--- config.mk ---
export PLATFORM = ihp-sg13g2
export DESIGN_NAME = fetch_unit_flat
export DESIGN_NICKNAME = d
export VERILOG_FILES = /design/src/rtl/mips_pkg.sv /design/src/rtl/fetch_unit_if.sv /design/src/rtl/fetch_queue.sv /design/src/rtl/fetch_unit.sv /design/src/flat_wrapper.sv
export SDC_FILE = /design/constraint.sdc
export NUM_CORES = 1
export LEC_CHECK = 0
export BUFFER_PORTS_ARGS = -buffer_cell sg13g2_buf_2
export CAP_MARGIN = 20
export CORE_AREA = 18 18 247 250
export DETAILED_ROUTE_END_ITERATION = 16
export DIE_AREA = 0 0 265 268
export SETUP_SLACK_MARGIN = 0.05
export SLEW_MARGIN = 20
export SYNTH_ARGS = -nofsm -noshare
export SYNTH_HDL_FRONTEND = slang
export SYNTH_SLANG_ARGS = --single-unit
--- constraint.sdc ---
create_clock -name clk -period 3.4 [get_ports clk]
set_input_delay 0.68 -clock clk [delete_from_list [all_inputs] [get_ports clk]]
set_output_delay 0.68 -clock clk [all_outputs]
set_load 0.03 [all_outputs]
--- src/rtl/mips_pkg.sv ---
// Shared definitions for the MIPS front end: address/instruction widths,
// reset vector, fetch stride and the {pc, instr} record carried by the fetch queue.
package mips_pkg;

  localparam int PC_W    = 16;
  localparam int INSTR_W = 16;
  localparam int PC_INC  = 2;
  localparam logic [PC_W-1:0] RESET_PC = 16'h0000;

  typedef struct packed {
    logic [PC_W-1:0]    pc;
    logic [INSTR_W-1:0] instr;
  } fetch_entry_t;

endpackage

--- src/rtl/fetch_unit_if.sv ---
// Bus bundle of the fetch stage: redirect input from the core, the instruction
// memory request/response channels, the downstream instruction stream and the
// debug PC. master = fetch unit side, slave = core/memory side.
interface fetch_unit_if;
  import mips_pkg::*;

  logic               redirect_valid;
  logic [PC_W-1:0]    redirect_pc;
  logic               imem_req_valid;
  logic               imem_req_ready;
  logic [PC_W-1:0]    imem_req_addr;
  logic               imem_rsp_valid;
  logic [INSTR_W-1:0] imem_rsp_data;
  logic               out_valid;
  logic               out_ready;
  logic [INSTR_W-1:0] out_instr;
  logic [PC_W-1:0]    out_pc;
  logic [PC_W-1:0]    PC;

  modport master (
    input  redirect_valid, redirect_pc, imem_req_ready, imem_rsp_valid,
           imem_rsp_data, out_ready,
    output imem_req_valid, imem_req_addr, out_valid, out_instr, out_pc, PC
  );

  modport slave (
    output redirect_valid, redirect_pc, imem_req_ready, imem_rsp_valid,
           imem_rsp_data, out_ready,
    input  imem_req_valid, imem_req_addr, out_valid, out_instr, out_pc, PC
  );

endinterface

--- src/rtl/fetch_queue.sv ---
// Small synchronous FIFO of fetch entries. A pop in the same cycle as flush
// is simply absorbed by the flush; flush also wins over push.
module fetch_queue
  import mips_pkg::*;
#(
  parameter int DEPTH = 4,
  localparam int CW = $clog2(DEPTH + 1)
) (
  input  logic         clk,
  input  logic         rst_n,
  input  logic         push,
  input  logic         pop,
  input  logic         flush,
  input  fetch_entry_t i_data,
  output fetch_entry_t o_head,
  output logic         full,
  output logic         empty,
  output logic [CW-1:0] count
);

  localparam int AW = $clog2(DEPTH);
  localparam logic [CW-1:0] FULL_CNT = CW'(DEPTH);

  fetch_entry_t     r_mem [DEPTH];
  logic [AW-1:0]    r_wr_ptr;
  logic [AW-1:0]    r_rd_ptr;
  logic [CW-1:0]    r_count;
  logic             w_push;
  logic             w_pop;

  assign w_push = push && !full && !flush;
  assign w_pop  = pop && !empty;

  assign full   = (r_count == FULL_CNT);
  assign empty  = (r_count == '0);
  assign count  = r_count;
  assign o_head = r_mem[r_rd_ptr];

  // Entry storage: written at the tail, no reset needed since empty masks it.
  always_ff @(posedge clk) begin
    if (w_push) r_mem[r_wr_ptr] <= i_data;
  end

  // Pointers and occupancy; DEPTH is a power of two so pointers wrap naturally.
  always_ff @(posedge clk or negedge rst_n) begin
    if (!rst_n) begin
      r_wr_ptr <= '0;
      r_rd_ptr <= '0;
      r_count  <= '0;
    end else if (flush) begin
      r_wr_ptr <= '0;
      r_rd_ptr <= '0;
      r_count  <= '0;
    end else begin
      if (w_push) r_wr_ptr <= r_wr_ptr + AW'(1);
      if (w_pop)  r_rd_ptr <= r_rd_ptr + AW'(1);
      case ({w_push, w_pop})
        2'b10:   r_count <= r_count + CW'(1);
        2'b01:   r_count <= r_count - CW'(1);
        default: r_count <= r_count;
      endcase
    end
  end

endmodule

--- src/rtl/fetch_unit.sv ---
// Instruction fetch stage: issues sequential fetch addresses under a credit
// limit (queue occupancy + requests in flight never exceeds DEPTH), tags
// in-order responses with their PC, and drops responses that belong to the
// stream abandoned by a redirect.
module fetch_unit
  import mips_pkg::*;
#(
  parameter int DEPTH = 4
) (
  input  logic         clk,
  input  logic         rst_n,
  fetch_unit_if.master bus
);

  localparam int CW = $clog2(DEPTH + 1);
  localparam logic [CW:0] CREDIT = (CW + 1)'(DEPTH);

  logic [PC_W-1:0] r_fetch_pc;
  logic [PC_W-1:0] r_rsp_pc;
  logic [CW-1:0]   r_outstanding;
  logic [CW-1:0]   r_drop_cnt;

  logic [CW-1:0]   w_occ;
  logic [CW:0]     w_inflight;
  logic            w_full;
  logic            w_empty;
  logic            w_req_valid;
  logic            w_issue;
  logic            w_rsp_ok;
  logic            w_push;
  logic            w_pop;
  fetch_entry_t    w_head;
  fetch_entry_t    w_new;

  // Request is held low while in reset so nothing leaks out before the first edge.
  assign w_inflight  = {1'b0, w_occ} + {1'b0, r_outstanding};
  assign w_req_valid = rst_n && !bus.redirect_valid && (w_inflight < CREDIT);
  assign w_issue     = w_req_valid && bus.imem_req_ready;
  // A response with nothing outstanding is a protocol error and is ignored.
  assign w_rsp_ok    = bus.imem_rsp_valid && (r_outstanding != '0);
  assign w_push      = w_rsp_ok && (r_drop_cnt == '0) && !bus.redirect_valid && !w_full;
  assign w_pop       = !w_empty && bus.out_ready;
  assign w_new       = '{pc: r_rsp_pc, instr: bus.imem_rsp_data};

  assign bus.imem_req_valid = w_req_valid;
  assign bus.imem_req_addr  = r_fetch_pc;
  assign bus.PC             = r_fetch_pc;
  assign bus.out_valid      = !w_empty;
  assign bus.out_instr      = w_empty ? '0 : w_head.instr;
  assign bus.out_pc         = w_empty ? '0 : w_head.pc;

  fetch_queue #(.DEPTH(DEPTH)) u_queue (
    .clk    (clk),
    .rst_n  (rst_n),
    .push   (w_push),
    .pop    (w_pop),
    .flush  (bus.redirect_valid),
    .i_data (w_new),
    .o_head (w_head),
    .full   (w_full),
    .empty  (w_empty),
    .count  (w_occ)
  );

  // Fetch address: restart on redirect, otherwise advance on each accepted request.
  always_ff @(posedge clk or negedge rst_n) begin
    if (!rst_n)                  r_fetch_pc <= RESET_PC;
    else if (bus.redirect_valid) r_fetch_pc <= bus.redirect_pc;
    else if (w_issue)            r_fetch_pc <= r_fetch_pc + PC_W'(PC_INC);
  end

  // PC tag for the next kept response; follows the fetch stream in order.
  always_ff @(posedge clk or negedge rst_n) begin
    if (!rst_n)                  r_rsp_pc <= RESET_PC;
    else if (bus.redirect_valid) r_rsp_pc <= bus.redirect_pc;
    else if (w_push)             r_rsp_pc <= r_rsp_pc + PC_W'(PC_INC);
  end

  // Requests in flight: +1 per issue, -1 per legal response (no issue during redirect).
  always_ff @(posedge clk or negedge rst_n) begin
    if (!rst_n) r_outstanding <= '0;
    else        r_outstanding <= r_outstanding + CW'(w_issue) - CW'(w_rsp_ok);
  end

  // Stale responses still to discard; a redirect replaces the count because
  // outstanding already includes any earlier stale ones.
  always_ff @(posedge clk or negedge rst_n) begin
    if (!rst_n)                                 r_drop_cnt <= '0;
    else if (bus.redirect_valid)                r_drop_cnt <= r_outstanding - CW'(w_rsp_ok);
    else if (w_rsp_ok && (r_drop_cnt != '0))    r_drop_cnt <= r_drop_cnt - CW'(1);
  end

endmodule

--- src/flat_wrapper.sv ---
// flat-port wrapper written by rule: the top's interface ports become plain ports
module fetch_unit_flat import mips_pkg::*;
#(
  parameter int DEPTH = 4
)
  (clk, rst_n, bus_redirect_valid, bus_redirect_pc, bus_imem_req_ready, bus_imem_rsp_valid, bus_imem_rsp_data, bus_out_ready, bus_imem_req_valid, bus_imem_req_addr, bus_out_valid, bus_out_instr, bus_out_pc, bus_PC);
  fetch_unit_if bus_i ();
  input  logic clk;
  input  logic rst_n;
  input wire logic [$bits(bus_i.redirect_valid)-1:0] bus_redirect_valid;
  input wire logic [$bits(bus_i.redirect_pc)-1:0] bus_redirect_pc;
  input wire logic [$bits(bus_i.imem_req_ready)-1:0] bus_imem_req_ready;
  input wire logic [$bits(bus_i.imem_rsp_valid)-1:0] bus_imem_rsp_valid;
  input wire logic [$bits(bus_i.imem_rsp_data)-1:0] bus_imem_rsp_data;
  input wire logic [$bits(bus_i.out_ready)-1:0] bus_out_ready;
  output wire logic [$bits(bus_i.imem_req_valid)-1:0] bus_imem_req_valid;
  output wire logic [$bits(bus_i.imem_req_addr)-1:0] bus_imem_req_addr;
  output wire logic [$bits(bus_i.out_valid)-1:0] bus_out_valid;
  output wire logic [$bits(bus_i.out_instr)-1:0] bus_out_instr;
  output wire logic [$bits(bus_i.out_pc)-1:0] bus_out_pc;
  output wire logic [$bits(bus_i.PC)-1:0] bus_PC;
  assign bus_i.redirect_valid = bus_redirect_valid;
  assign bus_i.redirect_pc = bus_redirect_pc;
  assign bus_i.imem_req_ready = bus_imem_req_ready;
  assign bus_i.imem_rsp_valid = bus_imem_rsp_valid;
  assign bus_i.imem_rsp_data = bus_imem_rsp_data;
  assign bus_i.out_ready = bus_out_ready;
  assign bus_imem_req_valid = bus_i.imem_req_valid;
  assign bus_imem_req_addr = bus_i.imem_req_addr;
  assign bus_out_valid = bus_i.out_valid;
  assign bus_out_instr = bus_i.out_instr;
  assign bus_out_pc = bus_i.out_pc;
  assign bus_PC = bus_i.PC;
  fetch_unit #(.DEPTH(DEPTH)) u_core (.clk(clk), .rst_n(rst_n), .bus(bus_i));
endmodule
==> reports/metrics.csv, run 1 <==
stage,metric,value,unit
global_routing,grt_pass1_wl,42310,um
critical_path,critical-path-top-delay-family,buffers and inverters,
clock_network,postCtsSetupRepairBufs,0,
global_routing,antenna_found_initial,0,
outcome,violations,max-fanout violations,
final_layout,seq_area,8426,sq um
clock_network,cts-root-buf,buf_8,
critical_path,reg2regPathDepth,6,
pwr,irDropWorstVdd,0.004290,V
worst_hold_path,min_path_type,reg2reg,
detailed_routing,drt_iter0_markers,197,
floorplanning,core,52680,sq um
sta,setup_viol,0,
detailed_routing,drtPass1Iterations,4,
detailed_routing,drt-vias-per-instance,5.780,
critical_path,path_buf_inv,3,
critical_path,startpoint,u_core.u_queue.count[2],
critical_path,r2r-end,u_core.u_queue.r_mem[0][26],
critical_path,crit_fanout,8,
clock_network,clk_latency,370,ps
yosys,yosysSeqAreaShare,54.50,%
critical_path,crit_path_max_incr_delay,580,ps
sta,fin_skew,13.04,ps
worst_hold_path,min_from,u_core.u_queue.r_mem[3][16],
final_layout,stdcell_area,18560,sq um
floorplanning,die_w,265,um
final_layout,area_delta_synth_final,20.07,%
final_layout,final_nets,973,
clock_network,post_cts_resized,0,
placement,place_area,16990,sq um
critical_path,reg2reg_from,u_core.r_outstanding[0],
clock_network,numCtsBuffers,49,
critical_path,path_cells,nor3_1 -> buf_1 -> buf_1 -> nor2b_1 -> buf_2,
floorplanning,start_util,29.35,%
detailed_routing,vias,5462,
final_layout,fin_cells,945,
pwr,p_leak,2248,nW
critical_path,cp_common_cell,buf_1,
critical_path,start_kind,register,
placement,port_buffers,103,
yosys,synth_ff_type,dfrbpq_1,
placement,dp.cells,884,
global_routing,grt_pass1_vias,6026,
critical_path,rrSetupSlack,1570,ps
yosys,syn_inst,677,
sta,rsz0062_at_grt,no,
floorplanning,fp-row-count,61,
critical_path,endpoint_kind,output pin,
sta,fin_tns_setup,0,ps
sta,tightest_slew,683.9,ps
floorplanning,dieHeight,268,um
global_routing,grt-ovfl-total,0,
outcome,status,"complete, but fails checks",
clock_network,htreeDepth,5,
placement,hpwl,21120,um
clock_network,cts_tree,done,
run,maxCapViolations,0,
critical_path,endpoint,bus_out_instr[2],
global_routing,grt_usage,5.151,%
sta,period_share,77.05,%
critical_path,cp.required,2720,ps
detailed_routing,avgRoutedWirePerCell,29.35,um
clock_network,cts.sinks,172,
critical_path,crit_cells,5,
final_layout,n_antenna_cell,0,
final_layout,multi_input_area,6191,sq um
floorplanning,tap-cell-count,0,
detailed_routing,routed_wl,27740,um
clock_network,ctsLongestPathBuffers,3,
placement,place_congestion,0.5392,
floorplanning,dieArea,71020,sq um
sta,whs,315.8,ps
yosys,synth-seq-cells,172,
detailed_routing,drc_errors,0,
critical_path,crit_arrival,1940,ps
yosys,synth.avg_cell_area,22.84,sq um
pwr,p_per_area,371.2,nW/um^2
sta,finalHoldViolations,0,
clock_network,cts_hold_buf,0,
detailed_routing,route.antenna.remaining_nets,0,
global_routing,grt_max_degree,17,
yosys,yosys.cell_types.count,32,
final_layout,fill_cells,3267,
sta,drv_fanout,1,
sta,slew-limit-headroom,72.72,%
yosys,synth_warnings,1,
final_layout,drive_gt1_share,16.40,%
sta,slew_violations,0,
critical_path,slowest_stage,nor3_1,
clock_network,clk_pin_slew_worst_paths,30,ps
sta,final.min_clock_period,2620,ps
floorplanning,pin_count,104,
yosys,syn_area,15460,sq um
critical_path,critical_path_class,reg2out,
sta,max_freq,0.3817,GHz
[through the flow]
stage / util, % / power (mW) / setup slack [ps]
2_1_floorplan: - / 4.533 / 1452
3_3_place_gp: 32.26 / 4.825 / 1102
3_5_place_dp: 32.26 / 4.848 / 1019
4_1_cts: 35.24 / 6.943 / 716.2
5_1_grt: 35.24 / 7.159 / 589.5
6_report: 35.24 / 6.890 / 780.4
[cells in the mapped netlist, types with 8 or more instances]
cell	number	area (sq um)
nand3_1	10	90.72
buf_1	63	457.2
nand2_1	18	130.6
inv_1	17	92.53
nor2_1	17	123.4
xnor2_1	18	261.3
and2_1	8	72.58
nor2b_1	39	353.8
nor3_1	8	72.58
dfrbpq_1	172	8426
xor2_1	11	159.7
o21ai_1	26	235.9
mux2_1	146	2649
a21oi_1	13	117.9
mux4_1	32	1219
nor4_1	14	152.4
nand4_1	14	152.4
[per-layer routing]
layer	wire length, um	share of wire, %	vias up	GRT usage [%]
Metal1	-	-	2957	-
Metal2	13960	50	2452	11.75
Metal3	13370	48	53	9.065
Metal4	403	1.5	0	0
Metal5	0	0	-	0
[worst reg2reg max path: stages (launching register included)]
cell      delay, ps
dfrbpq_1        250
or3_1           140
nand3_1         150
or2_1           220
nor4_2          400
buf_1           330
mux2_1          220
[kinds of logic after synthesis]
group	Yosys count	synth area share (%)
AOI/OAI and AO/OA	48	2.980
DFF	172	54.50
xor gates and xnor gates	29	2.723
other	1	0.04694
buffers and inverters	98	5.410
and+or+nand+nor	151	9.318
muxes	178	25.02
[sequential cells by signal, indices dropped and copies added (netlist names)]
signal	cells
u_core.bus.PC	15
u_core.r_drop_cnt	3
u_core.r_outstanding	3
u_core.r_rsp_pc	16
u_core.u_queue.count	3
u_core.u_queue.r_mem	128
u_core.u_queue.r_rd_ptr	2
u_core.u_queue.r_wr_ptr	2
[layout by cell type, fill, tap and decap left out, types with 10 or more instances in the layout]
cell and instances:
mux4_1 32, inv_1 29, mux2_1 146, buf_16 16, nor2b_1 39, buf_2 103, nand3_1 10, buf_1 58
nor2_1 17, buf_8 33, nand2_1 18, o21ai_1 26, dfrbpq_1 172, nor4_1 14, nand4_1 14, xor2_1 11
xnor2_1 18, a21oi_1 13, tiehi 128
[worst min-delay path by stage]
stage | endpoint | slack, ps | depth (start not counted)
after floorplan | u_core.r_drop_cnt[2] | 290 | 2
after global placement | u_core.r_drop_cnt[2] | 300 | 2
after detailed placement | u_core.u_queue.r_mem[0][12] | 310 | 1
after CTS | u_core.u_queue.r_mem[0][25] | 320 | 1
after global routing | u_core.u_queue.r_mem[0][28] | 320 | 1
final | u_core.u_queue.r_mem[3][16] | 320 | 1
[cell type report]
cell class                 count  share of cell area [%]
clock buffer                  49                   8.103
clock inverter                12                  0.3519
inverter                      17                  0.4985
multi-input combinational    406                   33.35
sequential                   172                   45.39
tie                          128                   5.004
timing repair buffer         161                   7.301
[where the power goes]
part	total, mW	internal (mW)	switching (mW)
registers	3.58	3.37	0.211
logic	1.23	0.708	0.523
clock network	2.08	1.41	0.668
(Power assumes the default switching activity.)
==> run 2, diff against run 1 <==
==> constraint.sdc (replaced) <==
create_clock -name clk -period 2.36 [get_ports clk]
set_input_delay 0.472 -clock clk [delete_from_list [all_inputs] [get_ports clk]]
set_output_delay 0.472 -clock clk [all_outputs]
set_load 0.03 [all_outputs]
==> run 2 against run 1 <==
Net effect: the run still ends with max-fanout violations unresolved; utilization is 0.20 points higher; highest routed layer unchanged; clock power grew 44%; die area is the same; sequential cell count unchanged; sequential power grew 44%; combinational power rose by 44%; register-to-register slack worse by 850 ps; clock-buffer cell count did not move; critical path depth grew 1.
==> reports/metrics.csv, run 2 (synthesis results as in run 1) <==
stage,metric,value,unit
outcome,status,"complete, but fails checks",
outcome,violations,max-fanout violations,
critical_path,cp_common_cell,buf_1,
critical_path,rrSetupSlack,720,ps
sta,rsz0062_at_grt,no,
floorplanning,die_w,265,um
sta,fin_tns_setup,0,ps
critical_path,crit_cells,6,
floorplanning,tap-cell-count,0,
global_routing,grt-ovfl-total,0,
critical_path,critical_path_class,reg2out,
clock_network,post_cts_resized,0,
sta,final.min_clock_period,2063,ps
final_layout,fin_util,35.44,%
clock_network,ctsLongestPathBuffers,3,
floorplanning,start_util,29.35,%
detailed_routing,wirelength_metal2,14070,um
clock_network,clk_latency,380,ps
clock_network,htreeDepth,5,
sta,max_freq,0.4847,GHz
pwr,p_leak,2241,nW
final_layout,multi_input_area,6191,sq um
global_routing,grt_pass1_wl,43010,um
floorplanning,core,52680,sq um
final_layout,area_delta_synth_final,20.75,%
critical_path,start_kind,register,
clock_network,cts_hold_buf,0,
sta,setup_viol,0,
sta,period_share,87.43,%
detailed_routing,avgRoutedWirePerCell,29.00,um
clock_network,cts-root-buf,buf_8,
floorplanning,dieHeight,268,um
detailed_routing,drtPass1Iterations,4,
global_routing,grt_pass1_vias,6155,
detailed_routing,dr.max_layer_used,Metal4,
clock_network,clk_pin_slew_worst_paths,30,ps
detailed_routing,drc_errors,0,
final_layout,largest_register_ffs,128,
critical_path,path_buf_inv,4,
global_routing,grt_max_degree,17,
detailed_routing,drt_iter0_markers,144,
final_layout,seq_area,8426,sq um
floorplanning,fp-row-count,61,
critical_path,reg2reg_from,u_core.r_outstanding[0],
sta,fin_skew,12.44,ps
critical_path,crit_fanout,8,
critical_path,endpoint_kind,output pin,
clock_network,cts.sinks,172,
run,maxCapViolations,0,
clock_network,postCtsSetupRepairBufs,0,
detailed_routing,metal3_length,13420,um
final_layout,fill_cells,3291,
placement,hpwl,21130,um
placement,place_congestion,0.5388,
sta,tightest_slew,482.4,ps
clock_network,numCtsBuffers,49,
critical_path,path_cells,nor3_1 -> buf_1 -> buf_1 -> buf_1 -> nor2b_1 -> buf_2,
final_layout,final_nets,983,
sta,finalHoldViolations,0,
pwr,p_per_area,531.8,nW/um^2
global_routing,antenna_found_initial,0,
critical_path,r2r-end,u_core.u_queue.r_mem[0][5],
floorplanning,dieArea,71020,sq um
detailed_routing,route.antenna.remaining_nets,0,
critical_path,cp.required,1890,ps
final_layout,n_antenna_cell,0,
sta,slew_violations,0,
final_layout,drive_gt1_share,17.49,%
final_layout,final_common_cell,dfrbpq_1,
pwr,irDropWorstVdd,0.01101,V
critical_path,crit_path_max_incr_delay,250,ps
sta,slew-limit-headroom,80.76,%
clock_network,cts_tree,done,
detailed_routing,drt-vias-per-instance,5.692,
detailed_routing,vias,5436,
critical_path,slowest_stage,dfrbpq_1,
critical_path,crit_arrival,1590,ps
placement,port_buffers,103,
critical_path,reg2regPathDepth,7,
final_layout,layout_common_cells,"dfrbpq_1, mux2_1, tiehi, buf_2, buf_1",
critical_path,endpoint,bus_out_instr[4],
detailed_routing,routed_wl,27700,um
sta,drv_fanout,1,
final_layout,regMostFlops,u_core.u_queue.r_mem,
floorplanning,pin_count,104,
detailed_routing,dr_wl_metal4,205,um
global_routing,grt_usage,5.238,%
critical_path,critical-path-top-delay-family,buffers and inverters,
critical_path,startpoint,u_core.u_queue.count[2],
worst_hold_path,min_path_type,in2reg,
## run 2: tightest hold or removal path: cells and delay by family
kind,cells,cell delay [ps]
compound gates,1,40
buf+inv,1,60
simple gates,1,40
## run 2: power by group
group          switching (mW)  internal [mW]  total [mW]
Sequential              0.293           4.86        5.15
Clock                   0.974           2.03        3.00
Combinational           0.748           1.03        1.77
Total                    2.02           7.91        9.93
## run 2: worst min-delay path by stage
| stage | end | depth (start not counted) | startpoint | slack (ps) |
|---|---|---|---|---|
| 2_1_floorplan | u_core.r_drop_cnt[2] | 2 | u_core.r_drop_cnt[2] | 290 |
| 3_3_place_gp | u_core.r_drop_cnt[2] | 2 | u_core.r_drop_cnt[2] | 300 |
| 3_5_place_dp | u_core.r_drop_cnt[2] | 2 | u_core.r_drop_cnt[2] | 310 |
| 4_1_cts | u_core.r_rsp_pc[2] | 3 | bus_redirect_pc[2] | 260 |
| 5_1_grt | u_core.r_rsp_pc[5] | 3 | bus_redirect_pc[5] | 250 |
| 6_report | u_core.r_rsp_pc[2] | 3 | bus_redirect_pc[2] | 280 |
## run 2: layer usage
layer   global-route usage [%]  vias to the layer above
Metal1                       -                     2979
Metal2                   11.75                     2425
Metal3                   9.364                       32
Metal4                 0.01792                        0
Metal5                       0                        -
## run 2: layout make-up
type	instances	area share (%)
clock inverters	12	0.3499
flip-flops and latches	172	45.14
repair buffers	171	7.824
tie cells	128	4.976
clock buffers	49	8.057
multi-input cells	406	33.16
inverters	17	0.4957
## run 2: per-stage QoR
stage	cell area (sq um)	total power, mW	std cells	worst slack (ps)	hold slack, ps
global route	18670	10.32	955	57.61	253.0
CTS	18670	9.997	955	233.4	262.9
global placement	17100	6.952	894	483.9	303.8
detailed placement	17100	6.983	894	408.8	306.8
floorplan	16380	6.531	804	620.1	288.0
finish	18670	9.927	955	296.7	275.4
==> run 3, diff against run 2 <==
--- a/config.mk
+++ b/config.mk
@@ -7,10 +7,10 @@
 export LEC_CHECK = 0
 export BUFFER_PORTS_ARGS = -buffer_cell sg13g2_buf_2
 export CAP_MARGIN = 20
-export CORE_AREA = 18 18 247 250
+export CORE_AREA = 20 20 249 252
 export DETAILED_ROUTE_END_ITERATION = 16
-export DIE_AREA = 0 0 265 268
-export SETUP_SLACK_MARGIN = 0.05
+export DIE_AREA = 0 0 269 272
+export SETUP_SLACK_MARGIN = 0.1
 export SLEW_MARGIN = 20
 export SYNTH_ARGS = -nofsm -noshare
 export SYNTH_HDL_FRONTEND = slang
==> run 3 against run 2 <==
Net effect: the run still ends with max-fanout violations unresolved; die area up 3.0%; worst setup slack better by 16 ps; via count up 0.57%; final area about the same; critical endpoint is now bus_out_instr[5].
==> reports/metrics.csv, run 3 (synthesis results as in run 1) <==
stage,metric,value,unit
pwr,power_frac_comb,17.9,%
global_routing,grt_pass1_wl,42720,um
sta,period_share,86.76,%
detailed_routing,drtPass1Iterations,6,
clock_network,cts.sinks,172,
sta,final.min_clock_period,2048,ps
sta,tightest_slew,463.4,ps
placement,port_buffers,103,
pwr,pwr-share-seq,52.1,%
detailed_routing,metal3_length,13520,um
sta,slew_violations,0,
clock_network,postCtsSetupRepairBufs,0,
global_routing,grt_usage,5.024,%
pwr,swShare,20.19,%
final_layout,multi_input_area,6198,sq um
detailed_routing,dr_wl_metal4,253,um
critical_path,path_cells,buf_4 -> buf_2 -> mux4_1 -> nor2b_1 -> buf_2,
final_layout,largest_register_ffs,128,
clock_network,cts_tree,done,
worst_hold_path,min_path_type,in2reg,
sta,rsz0062_at_grt,no,
critical_path,crit_arrival,1580,ps
sta,slew-limit-headroom,81.52,%
pwr,power,9.920,mW
critical_path,path_buf_inv,3,
floorplanning,dieArea,73170,sq um
critical_path,reg2regPathDepth,7,
floorplanning,core,51820,sq um
pwr,irDropWorstVdd,0.004777,V
final_layout,final_nets,983,
floorplanning,die_w,269,um
worst_hold_path,min_from,bus_redirect_pc[3],
sta,fin_skew,7.242,ps
clock_network,htreeDepth,5,
critical_path,crit_fanout,8,
global_routing,grt_max_degree,17,
global_routing,grt-ovfl-total,0,
critical_path,cp_common_cell,buf_2,
detailed_routing,wirelength_metal2,13800,um
clock_network,clk_latency,370,ps
sta,setup_viol,0,
critical_path,critical-path-top-delay-family,buffers and inverters,
clock_network,cts_hold_buf,0,
detailed_routing,route.antenna.remaining_nets,0,
clock_network,clk_pin_slew_worst_paths,30,ps
final_layout,seq_area,8428,sq um
final_layout,n_antenna_cell,0,
critical_path,crit_path_max_incr_delay,300,ps
critical_path,reg2reg_from,u_core.r_outstanding[0],
pwr,p_per_area,531.4,nW/um^2
sta,finalHoldViolations,0,
sta,drv_fanout,1,
detailed_routing,vias,5467,
final_layout,drive_gt1_share,17.38,%
pwr,p_switching,2.003,mW
critical_path,critical_path_class,reg2out,
detailed_routing,drt-vias-per-instance,5.725,
critical_path,rrSetupSlack,710,ps
detailed_routing,drc_errors,0,
worst_hold_path,hold_depth,3,
global_routing,grt_pass1_vias,6124,
pwr,clkPwrFrac,30.0,%
sta,max_freq,0.4884,GHz
critical_path,start_kind,register,
worst_hold_path,holdPathEnd,u_core.r_rsp_pc[3],
final_layout,layout_common_cells,"dfrbpq_1, mux2_1, tiehi, buf_2, buf_1",
placement,hpwl,21360,um
final_layout,regMostFlops,u_core.u_queue.r_mem,
floorplanning,fp-row-count,60,
critical_path,slowest_stage,dfrbpq_2,
final_layout,fill_cells,3162,
detailed_routing,avgRoutedWirePerCell,28.87,um
pwr,intPower,7.915,mW
floorplanning,tap-cell-count,0,
placement,place_congestion,0.5387,
clock_network,cts-root-buf,buf_8,
final_layout,area_delta_synth_final,20.74,%
outcome,violations,max-fanout violations,
floorplanning,start_util,29.84,%
detailed_routing,routed_wl,27570,um
clock_network,ctsLongestPathBuffers,3,
critical_path,cp.required,1890,ps
floorplanning,pin_count,104,
run,maxCapViolations,0,
clock_network,numCtsBuffers,49,
final_layout,final_common_cell,dfrbpq_1,
pwr,p_leak,2195,nW
outcome,status,"complete, but fails checks",
critical_path,endpoint_kind,output pin,
global_routing,antenna_found_initial,0,
sta,fin_tns_setup,0,ps
floorplanning,dieHeight,272,um
critical_path,r2r-end,u_core.u_queue.r_mem[0][1],
detailed_routing,drt_iter0_markers,162,
[run 3: cell types whose count changed in the layout (fill, tap and decap cells not counted)]
cell,change
buf_2,-2
nor3_2,+1
dfrbpq_1,-1
nor3_1,-1
dfrbpq_2,+1
buf_1,+3
buf_4,-1
[run 3: power groups by stage]
stage               registers [mW]  clock network [mW]  logic, mW
floorplan                     5.07                   0       1.46
global placement              5.19                   0       1.77
detailed placement            5.20                   0       1.80
CTS                           5.17                3.01       1.81
global route                  5.23                3.15       1.94
finish                        5.16                2.98       1.78
[run 3: repair_timing]
action,CTS,global route
setup endpoints to repair,11,8
gates cloned,0,0
gates resized for setup,1,1
[run 3: how the worst max path moves through the flow]
stage / from / endpoint / slack (ps) / cells after the start
2_1_floorplan: bus_imem_rsp_valid / u_core.u_queue.r_mem[0][23] / 620 / 9
3_3_place_gp: bus_imem_rsp_valid / u_core.u_queue.r_mem[0][3] / 460 / 8
3_5_place_dp: bus_imem_rsp_valid / u_core.u_queue.r_mem[0][3] / 390 / 8
4_1_cts: u_core.u_queue.r_rd_ptr[0] / bus_out_instr[5] / 130 / 5
5_1_grt: u_core.u_queue.count[2] / bus_out_instr[2] / 200 / 5
6_report: u_core.u_queue.r_rd_ptr[0] / bus_out_instr[5] / 310 / 5
[run 3: layout make-up]
class	count	area share, %
clock buffer	49	8.058
clock inverter	12	0.3499
inverter	17	0.4957
multi-input combinational	406	33.20
sequential	172	45.15
tie	128	4.977
timing repair buffer	171	7.766
[run 3: worst min-delay path: stages]
cell and delay, ps:
buf_2 60, nand2_1 40, o21ai_1 40
[run 3: per-layer routing]
| layer | track usage [%] | vias up | part of all wire (%) |
|---|---|---|---|
| Metal1 | - | 2978 | - |
| Metal2 | 11.41 | 2441 | 50 |
| Metal3 | 8.926 | 48 | 49 |
| Metal4 | 0 | 0 | 0.92 |
| Metal5 | 0 | - | 0 |
[run 3: through the flow]
step	utilization (%)	cells	hold slack, ps	setup slack [ps]	area, sq um
2_1_floorplan	-	804	288.0	620.1	16380
3_3_place_gp	32.98	894	307.2	459.0	17090
3_5_place_dp	32.98	894	307.8	386.0	17090
4_1_cts	36.02	955	252.0	134.5	18660
5_1_grt	36.02	955	262.7	204.3	18670
6_report	36.02	955	271.7	312.4	18670
